[config.mk]
export PLATFORM = ihp-sg13g2
export DESIGN_NAME = rv_lsu
export DESIGN_NICKNAME = d
export VERILOG_FILES = /design/src/rtl/rv_lsu_pkg.sv /design/src/rtl/rv_lsu_align.sv /design/src/rtl/rv_lsu.sv
export SDC_FILE = /design/constraint.sdc
export NUM_CORES = 1
export LEC_CHECK = 0
export ABC_AREA = 0
export BUFFER_PORTS_ARGS = -buffer_cell sg13g2_buf_2
export CAP_MARGIN = 10
export CORE_MARGIN = 35
export CORE_UTILIZATION = 51
export CTS_CLUSTER_SIZE = 8
export DETAILED_ROUTE_END_ITERATION = 6
export HOLD_SLACK_MARGIN = 0.15
export PLACE_DENSITY = 0.81
export SLEW_MARGIN = 20
export SYNTH_ARGS = -nofsm -noshare
export SYNTH_HDL_FRONTEND = slang
export SYNTH_SLANG_ARGS = --single-unit
export TNS_END_PERCENT = 20
[constraint.sdc]
create_clock -name CLK -period 1.5 [get_ports CLK]
set_input_delay 0.075 -clock CLK [delete_from_list [all_inputs] [get_ports CLK]]
set_output_delay 0.075 -clock CLK [all_outputs]
set_load 0.05 [all_outputs]
[src/rtl/rv_lsu_pkg.sv]
// Shared types and decode helpers for the RV32I load/store unit.
package rv_lsu_pkg;

  localparam logic [2:0] F3_LB  = 3'b000;
  localparam logic [2:0] F3_LH  = 3'b001;
  localparam logic [2:0] F3_LW  = 3'b010;
  localparam logic [2:0] F3_LBU = 3'b100;
  localparam logic [2:0] F3_LHU = 3'b101;
  localparam logic [2:0] F3_SB  = 3'b000;
  localparam logic [2:0] F3_SH  = 3'b001;
  localparam logic [2:0] F3_SW  = 3'b010;

  typedef enum logic [1:0] {IDLE = 2'd0, ISSUE = 2'd1, WAIT = 2'd2, DONE = 2'd3} state_e;
  typedef enum logic [1:0] {SZ_B = 2'd0, SZ_H = 2'd1, SZ_W = 2'd2} size_e;

  // Undefined encodings (011, 110, 111) fall through to word.
  function automatic size_e size_dec(input logic [2:0] f3);
    case (f3[1:0])
      2'b00:   return SZ_B;
      2'b01:   return SZ_H;
      default: return SZ_W;
    endcase
  endfunction

  function automatic logic misaligned(input logic [2:0] f3, input logic [1:0] off);
    case (size_dec(f3))
      SZ_B:    return 1'b0;
      SZ_H:    return off[0];
      default: return off != 2'b00;
    endcase
  endfunction

endpackage

[src/rtl/rv_lsu_align.sv]
// Byte-lane steering: byte enables, store replication and load extension.
import rv_lsu_pkg::*;

module lsu_align (
  input  logic [1:0]  off,
  input  logic [2:0]  funct3,
  input  logic [31:0] wdata,
  input  logic [31:0] raw,
  output logic [3:0]  be,
  output logic [31:0] wdata_rep,
  output logic [31:0] rdata_fmt
);

  size_e       sz;
  logic [1:0]  o;
  logic [31:0] sh;

  always_comb begin
    sz        = size_dec(funct3);
    o         = off;
    be        = 4'b1111;
    wdata_rep = wdata;
    // Offsets are forced to natural alignment; misaligned accesses never reach here when trapping.
    case (sz)
      SZ_B: begin
        be        = 4'b0001 << o;
        wdata_rep = {4{wdata[7:0]}};
      end
      SZ_H: begin
        o         = off & 2'b10;
        be        = 4'b0011 << o;
        wdata_rep = {2{wdata[15:0]}};
      end
      default: o = 2'b00;
    endcase
    sh = raw >> {o, 3'b000};
    case (sz)
      SZ_B:    rdata_fmt = {{24{~funct3[2] & sh[7]}}, sh[7:0]};
      SZ_H:    rdata_fmt = {{16{~funct3[2] & sh[15]}}, sh[15:0]};
      default: rdata_fmt = raw;
    endcase
  end

endmodule

[src/rtl/rv_lsu.sv]
// Load/store unit FSM between the RV32I core and a req/gnt/rvalid data RAM.
// Optional: define LSU_MISALIGN_TRAP_EN to skip memory and flag misaligned half/word accesses.
import rv_lsu_pkg::*;

module rv_lsu #(
  parameter int ADDR_W = 10
) (
  input  logic              CLK,
  input  logic              RSTn,
  input  logic              req_valid,
  input  logic              req_we,
  input  logic [31:0]       req_addr,
  input  logic [2:0]        req_funct3,
  input  logic [31:0]       req_wdata,
  output logic              stall,
  output logic [31:0]       rdata,
  output logic              done,
  output logic              misalign,
  output logic              mem_req,
  output logic              mem_we,
  output logic [ADDR_W-1:0] mem_addr,
  output logic [3:0]        mem_be,
  output logic [31:0]       mem_wdata,
  input  logic              mem_gnt,
  input  logic              mem_rvalid,
  input  logic [31:0]       mem_rdata
);

`ifdef LSU_MISALIGN_TRAP_EN
  localparam logic TRAP_EN = 1'b1;
`else
  localparam logic TRAP_EN = 1'b0;
`endif

  state_e            state;
  logic              q_we;
  logic [ADDR_W-1:0] q_addr;
  logic [1:0]        q_off;
  logic [2:0]        q_f3;
  logic [31:0]       q_wdata;
  logic              q_mis;
  logic              issue;
  logic [3:0]        be;
  logic [31:0]       wdata_rep;
  logic [31:0]       rdata_fmt;
  logic              unused_addr;

  assign unused_addr = ^req_addr[31:ADDR_W+2];

  // Request is captured at acceptance so a misbehaving core cannot disturb an access in flight.
  lsu_align u_align (
    .off       (q_off),
    .funct3    (q_f3),
    .wdata     (q_wdata),
    .raw       (mem_rdata),
    .be        (be),
    .wdata_rep (wdata_rep),
    .rdata_fmt (rdata_fmt)
  );

  always_ff @(posedge CLK or negedge RSTn) begin
    if (!RSTn) begin
      state   <= IDLE;
      q_we    <= 1'b0;
      q_addr  <= '0;
      q_off   <= 2'b00;
      q_f3    <= 3'b000;
      q_wdata <= '0;
      q_mis   <= 1'b0;
      rdata   <= '0;
    end else begin
      case (state)
        IDLE: if (req_valid) begin
          q_we    <= req_we;
          q_addr  <= req_addr[ADDR_W+1:2];
          q_off   <= req_addr[1:0];
          q_f3    <= req_funct3;
          q_wdata <= req_wdata;
          if (TRAP_EN && misaligned(req_funct3, req_addr[1:0])) begin
            q_mis <= 1'b1;
            rdata <= '0;
            state <= DONE;
          end else begin
            q_mis <= 1'b0;
            state <= ISSUE;
          end
        end
        ISSUE: if (mem_gnt) state <= q_we ? DONE : WAIT;
        WAIT: if (mem_rvalid) begin
          rdata <= rdata_fmt;
          state <= DONE;
        end
        DONE: begin
          q_mis <= 1'b0;
          state <= IDLE;
        end
        default: state <= IDLE;
      endcase
    end
  end

  assign issue     = (state == ISSUE);
  assign stall     = req_valid & (state != DONE);
  assign done      = (state == DONE);
  assign misalign  = TRAP_EN & done & q_mis;
  assign mem_req   = issue;
  assign mem_we    = issue & q_we;
  assign mem_addr  = issue ? q_addr : '0;
  assign mem_be    = issue ? be : 4'b0000;
  assign mem_wdata = issue ? wdata_rep : 32'd0;

endmodule

**Word level (Yosys, flattened, before mapping)**

Index checks and enable logic that the tools add are counted.
W data, S select, Z words.

- ROM bits: 0
- Memory bits (writable): 0
- Latch bits: 0
- Bits of input ports: 105
- Memories kept: 0
- Logic and storage cells: 43
- Output and inout bits: 83
- Register bits: 82

- Shifts and indexed selects: 3
- Bitwise gates (word level): 5
- Div/mod/pow operators: 0
- Magnitude comparators: 0
- Muxes and demuxes: 13
- Add/sub/neg operators: 0
- Multiply operators: 0
- Reduce and logical (&&, ||, !) cells: 6
- Eq/ne operators: 9

Operators with widths:

| kind | number |
|---|---|
| $pmux W32 S2 | 2 |
| $mux W32 | 1 |
| $shr A32 B5 Y16 | 1 |
| $mux W10 | 1 |
| $ne A2 B2 Y1 const B | 4 |
| $pmux W2 S2 | 2 |
| $pmux W2 S4 | 1 |
| $pmux W4 S2 | 1 |
| $eq A2 B1 Y1 const B | 3 |
| $logic_not A2 Y1 | 3 |
| $mux W2 | 3 |
| $and A1 B1 Y1 | 4 |
| $eq A2 B2 Y1 const B | 2 |
| $mux W4 | 1 |
| $reduce_and A2 Y1 | 2 |
| $shl A1 B2 Y4 const A | 1 |
| $shl A2 B2 Y4 const A | 1 |
| $reduce_and A3 Y1 | 1 |
| $mux W1 | 1 |
| $not A1 Y1 | 1 |

**Longest topological paths before layout**

Gate-level depths: netlist of run 1.

- Word-level depth: 7
- Gate-level depth with buffers: 9
- Mapped depth without buffers: 5

**By module**

A second synthesis of run 1 with hierarchy kept.

- Cells, all modules: 437
- Area total of the unflattened synthesis: 8366.2 µm²

By module, submodules not included:

| module | seq. area each (µm²) | cells an instance | area each (µm²) | times used |
|---|---|---|---|---|
| rv_lsu | 4017.1 | 238 | 6216.1 | 1 |
| lsu_align | 0.0 | 199 | 2150.0 | 1 |

**Worst setup path after synthesis of run 1**

OpenSTA, ideal clock, no wires.

- Kind: reg-to-reg
- Start: register q_f3[0]
- End: register rdata[16]
- Arrival time: 1.055 ns
- Setup slack: 0.322 ns
- Cell stages (with the launch flop): 8
- Data required time: 1.377 ns
- Cells stage by stage: dfrbpq_1 buf_16 nor2b_2 mux2_1 a221oi_1 a21oi_2 buf_8 a21oi_2

- Longest elaborated chain between the ends: 7
- Elaborated cells between the ends (all ways): 10
- Classes of those cells: eq/ne: 2; shift: 1; mux: 3; bitwise: 2; reduce/logical: 2

RTL lines:

| what | RTL line | source |
|---|---|---|
| start, declared | rv_lsu.sv:39 | `logic [2:0] q_f3;` |
| start signal, assigned | rv_lsu.sv:77 | `q_f3 <= req_funct3;` |
| $eq A2 B1 Y1 or $logic_not A2 Y1 (tied branches) | rv_lsu_pkg.sv:18 | `case (f3[1:0])` |
| $pmux W2 S2 * | rv_lsu_pkg.sv:18 |  |
| $eq A2 B1 Y1 or $logic_not A2 Y1 (tied branches) | rv_lsu_align.sv:24, rv_lsu_align.sv:37 |  |
| $pmux W2 S2 | rv_lsu_align.sv:24 | `case (sz)` |
| $shr A32 B5 Y16 | rv_lsu_align.sv:36 | `sh = raw >> {o, 3'b000};` |
| $and A1 B1 Y1 (on tied branches) | rv_lsu_align.sv:39, rv_lsu_align.sv:38 |  |
| $pmux W32 S2 * | rv_lsu_align.sv:37 | `case (sz)` |
| end signal, assigned | rv_lsu.sv:90 | `rdata <= rdata_fmt;` |
| end, declared | rv_lsu.sv:16 | `output logic [31:0] rdata,` |

Every way passes the cells marked *; elsewhere a longest branch is shown, timed or not.
A chain may end at the register's enable or synchronous reset.

**Worst setup path after layout of run 1**

- Start: register q_f3[0]
- End: register rdata[6]

- Longest elaborated chain between the ends: 6
- Elaborated cells between the ends (all ways): 8
- Classes of those cells: eq/ne: 2; shift: 1; mux: 3; reduce/logical: 2

RTL lines:

| what | RTL line |
|---|---|
| $eq A2 B1 Y1 or $logic_not A2 Y1 (tied branches) | rv_lsu_pkg.sv:18 |
| $pmux W2 S2 * | rv_lsu_pkg.sv:18 |
| $eq A2 B1 Y1 or $logic_not A2 Y1 (tied branches) | rv_lsu_align.sv:24, rv_lsu_align.sv:37 |
| $pmux W2 S2 | rv_lsu_align.sv:24 |
| $shr A32 B5 Y16 | rv_lsu_align.sv:36 |
| $pmux W32 S2 * | rv_lsu_align.sv:37 |

Marks and branches as above.

==> impl_metrics.py, run 1 <==
metrics = {
    "outcome": {
        "status": "finished, violations left",
        "failed_checks": "fanout limit",
    },
    "critical_path": {
        "r2r_slack_ns": 0.05,
        "critPathMaxFanout": 8,
        "worst_ep_arrival_time_ns": 1.67,
        "cp_slowest_cell": "dlygate4sd3_1",
        "startpoint": "q_f3[0]",
        "max_stage_delay_ns": 0.40,
        "cp-end-kind": "flop",
        "ff2ff_path_depth": 6,
        "r2r-start": "q_f3[0]",
        "worstSetupPathType": "flop to flop",
        "cp.required_ns": 1.72,
        "reg2reg_to": "rdata[6]",
        "critPathLaunchType": "flop",
        "path_cells": "nor2_1 -> nand2_1 -> buf_4 -> mux4_1 -> dlygate4sd3_1 -> mux2_1",
    },
    "sta": {
        "finalSetupViolCount": 0,
        "max_slew_margin_pct": 83.6,
        "timing.hold.ws_ns": 0.178,
        "rsz0062_at_grt": "yes",
        "period_share_pct": 96.9,
        "drv_fanout": 1,
        "period_needed_ns": 1.45,
        "maxSlewViolCount": 0,
        "finClkSkew_ns": 0.00388,
        "worst_pin_slew_ns": 0.410,
        "hold_viol": 0,
        "timing.fmax_mhz": 688,
        "finalSetupTns_ns": 0,
    },
    "layout": {
        "syn2layout_area_growth_pct": 44.5,
        "diodes": 0,
        "layout-drive-gt1-share_pct": 29.0,
        "fin_nets": 846,
    },
    "global_route": {
        "grt.total_usage_pct": 9.01,
        "grtUsagemetal2_pct": 23.1,
        "grt_max_degree": 17,
        "grtUsagemetal4_pct": 0.168,
        "grt_pass1_wl_microns": 38200,
        "antenna_found_initial": 0,
        "busiest_layer": "Metal2",
        "grt_pass1_vias": 4572,
        "grt_use_metal3_pct": 13.8,
        "globalRouteOverflowTotal": 0,
    },
    "drt": {
        "vias_per_cell": 5.96,
        "post_drt_wl_per_cell_microns": 35.4,
        "routed-via-count": 4490,
        "ant_nets": 0,
        "wl_microns": 26600,
        "drcViolationCount": 0,
        "first_iter_violations": 325,
        "drtPass1Iterations": 5,
    },
    "min_path": {
        "min_to": "q_wdata[19]",
        "hold_class": "input port to flop",
        "hp-start": "req_valid",
        "hold_path_depth": 4,
    },
    "clock_tree": {
        "cts_buffer_depth": 2,
        "cts.sinks": 82,
        "postCtsSetupRepairBufs": 0,
        "clk_pin_slew_ns": 0.04,
        "htree_levels": 4,
        "clkLatencyLatePin_ns": 0.33,
        "cts-root-buf": "buf_4",
        "numCtsBuffers": 17,
        "cts_tree": "built",
    },
    "floorplanning": {
        "die_y_microns": 196,
        "core_sq_mm": 0.0152,
        "ios": 188,
        "taps": 0,
        "die_area_sq_mm": 0.0382,
        "floorplan.rows": 32,
        "initial_utilization_pct": 53.1,
        "die_w_microns": 196,
    },
    "placed_design": {
        "dp_hpwl_microns": 18800,
        "io_buffers": 166,
        "gp_congestion": 0.607,
    },
    "synth": {
        "yosysTopAreaCell": "dfrbpq_1",
        "netlist.area_leader.share_pct": 50.0,
        "synth_warnings": 1,
        "synth_nets": 549,
        "synth_seq_area_share_pct": 50.0,
        "ys_seq_elements": 82,
        "ys_top_cells_by_area": "dfrbpq_1 50%, mux2_1 13%, a21oi_1 5.2%",
        "ys_types": 27,
        "synth_cells": 444,
        "netlist_area_sq_mm": 0.00804,
        "syn_area_per_cell_sq_um": 18.1,
    },
    "pwr": {
        "sw_frac_of_total_pct": 38.7,
        "power_density_mw_per_mm2": 1060,
        "p_int_uw": 7580,
        "p_leak_uw": 0.330,
        "combPwrFrac_pct": 48.0,
        "p_seq_share_pct": 40.5,
        "p_switching_uw": 4790,
        "max-vdd-ir-drop_v": 0.0186,
        "clockPowerShare_pct": 11.5,
    },
    "job": {
        "max-cap-violations": 0,
    },
}
## sequential cells by signal, summed over array words and instances, names as in the netlist
register  cells
q_wdata      32
rdata        32
q_addr       10
q_f3          3
q_off         2
state         2
q_we          1
## through the flow
| step | area, sq um | total power, uW | worst slack (ns) | instances | util (%) |
|---|---|---|---|---|---|
| floorplan | 8040 | 8880 | 0.322 | 444 | - |
| global placement | 9680 | 10400 | 0.189 | 634 | 63.9 |
| detailed placement | 9680 | 10600 | 0.133 | 634 | 63.9 |
| CTS | 11600 | 12300 | 0.0129 | 753 | 76.5 |
| global route | 11600 | 12900 | -0.0137 | 753 | 76.7 |
| finish | 11600 | 12400 | 0.0469 | 753 | 76.7 |
## worst max path at each step
stage / endpoint / cells past startpoint
2_1_floorplan: rdata[16] / 7
3_5_place_dp: rdata[16] / 6
3_3_place_gp: rdata[22] / 6
5_1_grt: mem_wdata[28] / 5
6_report: rdata[6] / 6
4_1_cts: rdata[3] / 6
## critical path: cells and delay by family, from the launching register on
family | cells | cell delay, ns
buffers and inverters | 2 | 0.55
muxes | 2 | 0.36
DFF | 1 | 0.25
and+or+nand+nor | 2 | 0.17
## per-layer routing
metal / wire length (microns) / part of all wire [%]
Metal5: 10 / 0.038
Metal3: 11400 / 43
Metal2: 14200 / 53
Metal4: 1050 / 3.9
## synthesized netlist by cell type, drive strengths merged
| library cell | count |
|---|---|
| a21o | 8 |
| a21oi | 57 |
| a221oi | 1 |
| a22oi | 7 |
| and2 | 21 |
| and3 | 2 |
| buf | 39 |
| dfrbpq | 82 |
| inv | 7 |
| mux2 | 58 |
| mux4 | 7 |
| nand2 | 52 |
| nand2b | 19 |
| nand3 | 17 |
| nand3b | 2 |
| nor2 | 22 |
| nor2b | 12 |
| nor3 | 2 |
| o21ai | 20 |
| or2 | 8 |
| tielo | 1 |
## area by class of cell
| type | instances | area (sq um) |
|---|---|---|
| Tie cell | 1 | 7.26 |
| Sequential cell | 82 | 4020 |
| Clock inverter | 14 | 76.2 |
| Fill cell | 615 | 3530 |
| Clock buffer | 17 | 392 |
| Inverter | 7 | 41.7 |
| Multi-Input combinational cell | 315 | 3590 |
| Timing Repair Buffer | 317 | 3500 |
## power by group through the flow
stage,Sequential (uW),Clock (uW),Combinational [uW]
2_1_floorplan,5510,0,3380
3_3_place_gp,4980,0,5450
3_5_place_dp,5020,0,5580
4_1_cts,4990,1460,5820
5_1_grt,5100,1530,6320
6_report,5010,1430,5940
## cells in the final DEF (no fill, tap or decap)
cell type / n
nor3_2: 1
buf_1: 45
mux4_1: 7
a21o_1: 8
a22oi_1: 7
mux2_1: 58
buf_8: 19
nand3_1: 17
inv_2: 2
nor3_1: 1
buf_4: 5
and3_1: 2
nor2b_1: 10
a221oi_1: 1
buf_2: 177
or2_1: 8
o21ai_1: 20
dlygate4sd3_1: 88
nand2_1: 52
dfrbpq_1: 81
nand3b_1: 2
tielo: 1
inv_1: 19
nor2_1: 22
dfrbpq_2: 1
nor2b_2: 2
nand2b_1: 19
and2_1: 21
a21oi_1: 46
a21oi_2: 11
## repair_timing
| item | CTS | global route |
|---|---|---|
| hold endpoints to repair | 85 | 0 |
| hold buffers | 88 | 0 |
| endpoints found under the setup margin | 11 | 40 |
| resized for setup | 4 | 10 |
## cell families (layout without fill, tap and decap cells)
logic type | count (synthesis) | after routing | share of synthesized area (%)
DFF | 82 | 82 | 50.0
other | 1 | 1 | 0.0903
AOI/OAI and AO/OA | 93 | 93 | 11.8
and+or+nand+nor | 157 | 157 | 16.4
buffers and inverters | 46 | 355 | 5.37
muxes | 65 | 65 | 16.4
(Power assumes the default switching activity.)
==> run 2: changes to the inputs <==
==> constraint.sdc (replaced) <==
create_clock -name CLK -period 1.5 [get_ports CLK]
set_input_delay 0.15 -clock CLK [delete_from_list [all_inputs] [get_ports CLK]]
set_output_delay 0.15 -clock CLK [all_outputs]
set_load 0.05 [all_outputs]
==> impl_metrics.py, run 2 (synthesis gave the netlist of run 1 again) <==
metrics = {
    "job": {
        "max-cap-violations": 0,
    },
    "critical_path": {
        "critPathBufInv": 3,
        "path_cells": "buf_2 -> or2_2 -> buf_2 -> nand2_1 -> a21oi_2 -> buf_4",
        "critPathLaunchType": "flop",
        "cp.required_ns": 1.35,
        "cp_slowest_cell": "dfrbpq_1",
        "worstSetupPathType": "flop to primary output",
        "critPathMaxFanout": 6,
        "r2r_slack_ns": 0.08,
        "max_stage_delay_ns": 0.21,
        "worst_ep_arrival_time_ns": 1.29,
        "cp-end-kind": "primary output",
        "critical-path-top-delay-family": "buffers and inverters",
        "crit_top_cell": "buf_2",
    },
    "sta": {
        "period_needed_ns": 1.44,
        "finClkSkew_ns": 0.00543,
        "period_share_pct": 95.8,
        "worst_pin_slew_ns": 0.300,
        "timing.fmax_mhz": 696,
        "finalSetupViolCount": 0,
        "drv_fanout": 1,
        "maxSlewViolCount": 0,
        "hold_viol": 0,
        "max_slew_margin_pct": 88.0,
    },
    "drt": {
        "routed-via-count": 4527,
        "post_drt_wl_per_cell_microns": 35.3,
        "ant_nets": 0,
        "first_iter_violations": 267,
        "wl_microns": 26000,
        "drcViolationCount": 0,
        "vias_per_cell": 6.15,
        "drtPass1Iterations": 5,
    },
    "layout": {
        "syn2layout_area_growth_pct": 43.2,
        "fin_area_sq_mm": 0.0115,
        "fin_nets": 829,
        "top_regs": "q_wdata: 32 flops, rdata: 32 flops, q_addr: 10 flops",
        "layout.cells.most_common_list": "169 x buf_2, 79 x dfrbpq_1, 70 x dlygate4sd3_1, 58 x mux2_1, 52 x nand2_1",
        "instances_no_fill": 736,
        "diodes": 0,
        "layout-drive-gt1-share_pct": 31.7,
        "mostFrequentLayoutCell": "buf_2",
    },
    "clock_tree": {
        "clkLatencyLatePin_ns": 0.33,
        "numCtsBuffers": 17,
        "cts_tree": "built",
        "cts.sinks": 82,
        "cts_buffer_depth": 2,
        "clk_pin_slew_ns": 0.04,
        "htree_levels": 4,
        "cts-root-buf": "buf_4",
        "postCtsSetupRepairBufs": 0,
    },
    "global_route": {
        "antenna_found_initial": 0,
        "globalRouteOverflowTotal": 0,
        "grt_pass1_vias": 4408,
        "grt_max_degree": 17,
        "grt_pass1_wl_microns": 35800,
        "grt.total_usage_pct": 8.38,
    },
    "floorplanning": {
        "floorplan.rows": 32,
        "ios": 188,
        "die_y_microns": 196,
        "die_w_microns": 196,
        "initial_utilization_pct": 53.1,
        "core_sq_mm": 0.0152,
        "taps": 0,
        "die_area_sq_mm": 0.0382,
    },
    "placed_design": {
        "dpl-instance-area_sq_mm": 0.00967,
        "io_buffers": 166,
        "gp_congestion": 0.605,
        "dp_hpwl_microns": 19000,
        "dp_cells": 635,
    },
    "outcome": {
        "failed_checks": "fanout limit",
        "status": "finished, violations left",
    },
    "pwr": {
        "power_density_mw_per_mm2": 1090,
        "p_leak_uw": 0.344,
        "max-vdd-ir-drop_v": 0.0132,
    },
    "min_path": {
        "hold_class": "input port to flop",
    },
}
[run 2: cell types whose count changed in the layout (fill, tap and decap cells not counted), moves of 2 or more]
cell,change
buf_2,-8
buf_1,-4
nor2_2,+2
buf_4,+7
dfrbpq_2,+2
dfrbpq_1,-2
buf_8,+6
a21oi_2,+6
a21oi_1,-6
dlygate4sd3_1,-18
nor2_1,-2
[run 2: final timing paths]
| path | to | cells after the start | start |
|---|---|---|---|
| max in group asynchronous | state[0] | 4 | RSTn |
| min reg2reg | q_addr[7] | 1 | q_addr[7] |
| min | rdata[12] | 4 | mem_rdata[12] |
| max reg2reg | rdata[20] | 6 | q_off[0] |
| max | mem_wdata[14] | 6 | q_f3[0] |
| min in group asynchronous | q_wdata[7] | 2 | RSTn |
[run 2: layout make-up]
type                       instances  area [sq um]
clock buffer                      17           392
clock inverter                    14          76.2
fill                             590          3640
inverter                           7          41.7
multi-input combinational        315          3630
sequential                        82          4020
tie                                1          7.26
timing repair buffer             300          3350
[run 2: per-stage QoR]
step / total power, uW / util (%) / hold WS, ns / setup TNS (ns) / worst slack [ns]
final: 12500 / 76.0 / 0.168 / 0 / 0.0635
after global routing: 13100 / 76.0 / 0.153 / -0.0780 / -0.0318
after CTS: 12200 / 74.6 / 0.151 / -0.0362 / -0.0301
after detailed placement: 10600 / 63.8 / 0.309 / 0 / 0.0782
after global placement: 10400 / 63.8 / 0.307 / 0 / 0.137
after floorplan: 8880 / - / 0.246 / 0 / 0.261
[run 2: tightest hold or removal path, stage by stage]
cell and delay [ns]:
buf_2 0.07, a22oi_1 0.08, a21oi_1 0.08, or2_1 0.06
[run 2: repair_timing]
action                                  in CTS  in global routing
cloned                                       0                  0
hold buffers                                70                  0
resized for setup                            7                 44
endpoints found under the hold margin       70                  0
pin swaps                                    1                  2
endpoints found under the setup margin      24                 52
[run 2: routing by layer]
layer,global-route usage (%),wire (microns)
Metal5,0,21
Metal4,0.0447,1160
Metal3,13.4,11500
Metal2,20.8,13400
[run 2: report_power, final]
part	total, uW	switching [uW]	internal (uW)
clock	1450	615	832
combinational	6070	3700	2370
sequential	5030	550	4480
==> run 3: changes to the inputs <==
CORE_UTILIZATION = 46   (was 51)
PLACE_DENSITY = 0.77   (was 0.81)
clock period = 1.3 ns   (was 1.5 ns; I/O delays follow)
==> impl_metrics.py, run 3 (synthesis gave the netlist of run 1 again) <==
metrics = {
    "clock_tree": {
        "cts_tree": "built",
        "htree_levels": 4,
        "numCtsBuffers": 17,
        "cts-root-buf": "buf_4",
        "cts.sinks": 82,
        "clk_pin_slew_ns": 0.04,
        "cts_buffer_depth": 2,
        "clkLatencyLatePin_ns": 0.34,
    },
    "floorplanning": {
        "taps": 0,
        "die_w_microns": 202,
        "die_area_sq_mm": 0.0409,
        "core_sq_mm": 0.0170,
        "floorplan.rows": 34,
        "ios": 188,
        "initial_utilization_pct": 47.4,
        "die_y_microns": 202,
    },
    "placed_design": {
        "dp_hpwl_microns": 19100,
        "gp_congestion": 0.618,
        "io_buffers": 166,
        "pre_cts_slack_ns": 0.0250,
    },
    "global_route": {
        "grt_pass1_vias": 4656,
        "antenna_found_initial": 0,
        "grt.total_usage_pct": 8.51,
        "grt_max_degree": 17,
        "grt_pass1_wl_microns": 38600,
        "globalRouteOverflowTotal": 0,
    },
    "job": {
        "max-cap-violations": 0,
    },
    "outcome": {
        "failed_checks": "fanout limit, setup timing",
        "status": "finished, violations left",
    },
    "pwr": {
        "max-vdd-ir-drop_v": 0.0173,
        "combPwrFrac_pct": 53.0,
        "clockPowerShare_pct": 10.5,
        "p_switching_uw": 5980,
        "sw_frac_of_total_pct": 37.5,
        "p_seq_share_pct": 36.5,
        "p_leak_uw": 0.416,
        "p_total_uw": 15900,
        "power_density_mw_per_mm2": 1250,
        "p_int_uw": 9940,
    },
    "layout": {
        "diodes": 0,
        "layout.cells.most_common_list": "135 x buf_2, 80 x dlygate4sd3_1, 78 x dfrbpq_1, 69 x buf_8, 58 x mux2_1",
        "mostFrequentLayoutCell": "buf_2",
        "top_regs": "q_wdata: 32 flops, rdata: 32 flops, q_addr: 10 flops",
        "layout-drive-gt1-share_pct": 36.7,
        "syn2layout_area_growth_pct": 57.8,
        "fin_nets": 851,
    },
    "drt": {
        "drcViolationCount": 0,
        "wl_microns": 27400,
        "routed-via-count": 4554,
        "first_iter_violations": 312,
        "ant_nets": 0,
        "post_drt_wl_per_cell_microns": 36.1,
        "vias_per_cell": 6.01,
        "drtPass1Iterations": 5,
    },
    "sta": {
        "finClkSkew_ns": 0.00670,
        "hold_viol": 0,
        "rsz0062_at_grt": "yes",
        "timing.hold.ws_ns": 0.168,
        "period_needed_ns": 1.32,
        "worst_pin_slew_ns": 0.246,
        "fin_ws_ns": -0.0196,
        "drv_fanout": 1,
        "maxSlewViolCount": 0,
        "max_slew_margin_pct": 90.2,
        "finalSetupViolCount": 1,
        "finalSetupTns_ns": -0.0196,
        "period_share_pct": 102,
        "timing.fmax_mhz": 758,
    },
    "critical_path": {
        "worstSetupPathType": "flop to primary output",
        "ff2ff_path_depth": 8,
        "cp-end-kind": "primary output",
        "cp.required_ns": 1.17,
        "worst_ep_arrival_time_ns": 1.19,
        "critPathMaxFanout": 8,
        "critPathLaunchType": "flop",
    },
    "min_path": {
        "hold_path_depth": 3,
        "hold_class": "input port to flop",
    },
}
## run 3: changes by cell type in the layout (fill, tap and decap cells not counted), sizes merged
cell         previous run  this run
buf                   247       259
dlygate4sd3            70        80
## run 3: critical path, stage by stage, from the launching register on
cell and delay [ns]:
dfrbpq_2 0.19, buf_8 0.08, buf_8 0.08, buf_8 0.08
buf_8 0.08, nand2b_1 0.11, a21oi_2 0.11, buf_8 0.12
## run 3: routing by layer
metal	GRT usage, %	vias to the layer above	share of wire, %	wire [microns]
Metal1	-	2210	-	-
Metal2	21.8	2192	53	14600
Metal3	13.0	152	43	11800
Metal4	0.115	0	3.8	1030
Metal5	0	-	0	0
## run 3: repair_timing
item                                    in CTS  in global routing
endpoints found under the setup margin      49                 64
setup buffers                                1                  5
resized for setup                          126                 45
hold buffers                                78                  2
gates cloned                                 0                  0
endpoints found under the hold margin       85                  2
pin swaps                                    8                 16
## run 3: path summary, 6_finish.rpt
kind                                    from  slack (ns)       endpoint
min in group asynchronous               RSTn        0.42     q_wdata[9]
worst max-delay path                 q_f3[1]       -0.02  mem_wdata[23]
worst max register to register       q_f3[0]        0.08      rdata[27]
max in group asynchronous               RSTn        0.46    q_wdata[28]
worst min register to register      rdata[3]        0.32       rdata[3]
worst min-delay path            mem_rdata[6]        0.17       rdata[6]
## run 3: final cells by class
class,count,area [sq um]
Clock buffer,17,392
Timing Repair Buffer,322,4370
Sequential cell,82,4020
Inverter,7,41.7
Clock inverter,14,76.2
Multi-Input combinational cell,315,3780
Fill cell,658,4270
Tie cell,1,7.26
## run 3: stage by stage
| step | std cells | util [%] | cell area [sq um] |
|---|---|---|---|
| 2_1_floorplan | 444 | - | 8040 |
| 3_3_place_gp | 641 | 57.8 | 9800 |
| 3_5_place_dp | 642 | 57.8 | 9810 |
| 4_1_cts | 751 | 72.3 | 12300 |
| 5_1_grt | 758 | 74.8 | 12700 |
| 6_report | 758 | 74.8 | 12700 |
## run 3: power groups by stage
stage | combinational (uW) | clock [uW] | sequential, uW
final | 8440 | 1670 | 5810
after global routing | 8900 | 1790 | 5900
after CTS | 7750 | 1700 | 5780
after detailed placement | 6550 | 0 | 5790
after global placement | 6410 | 0 | 5740
after floorplan | 3900 | 0 | 6350
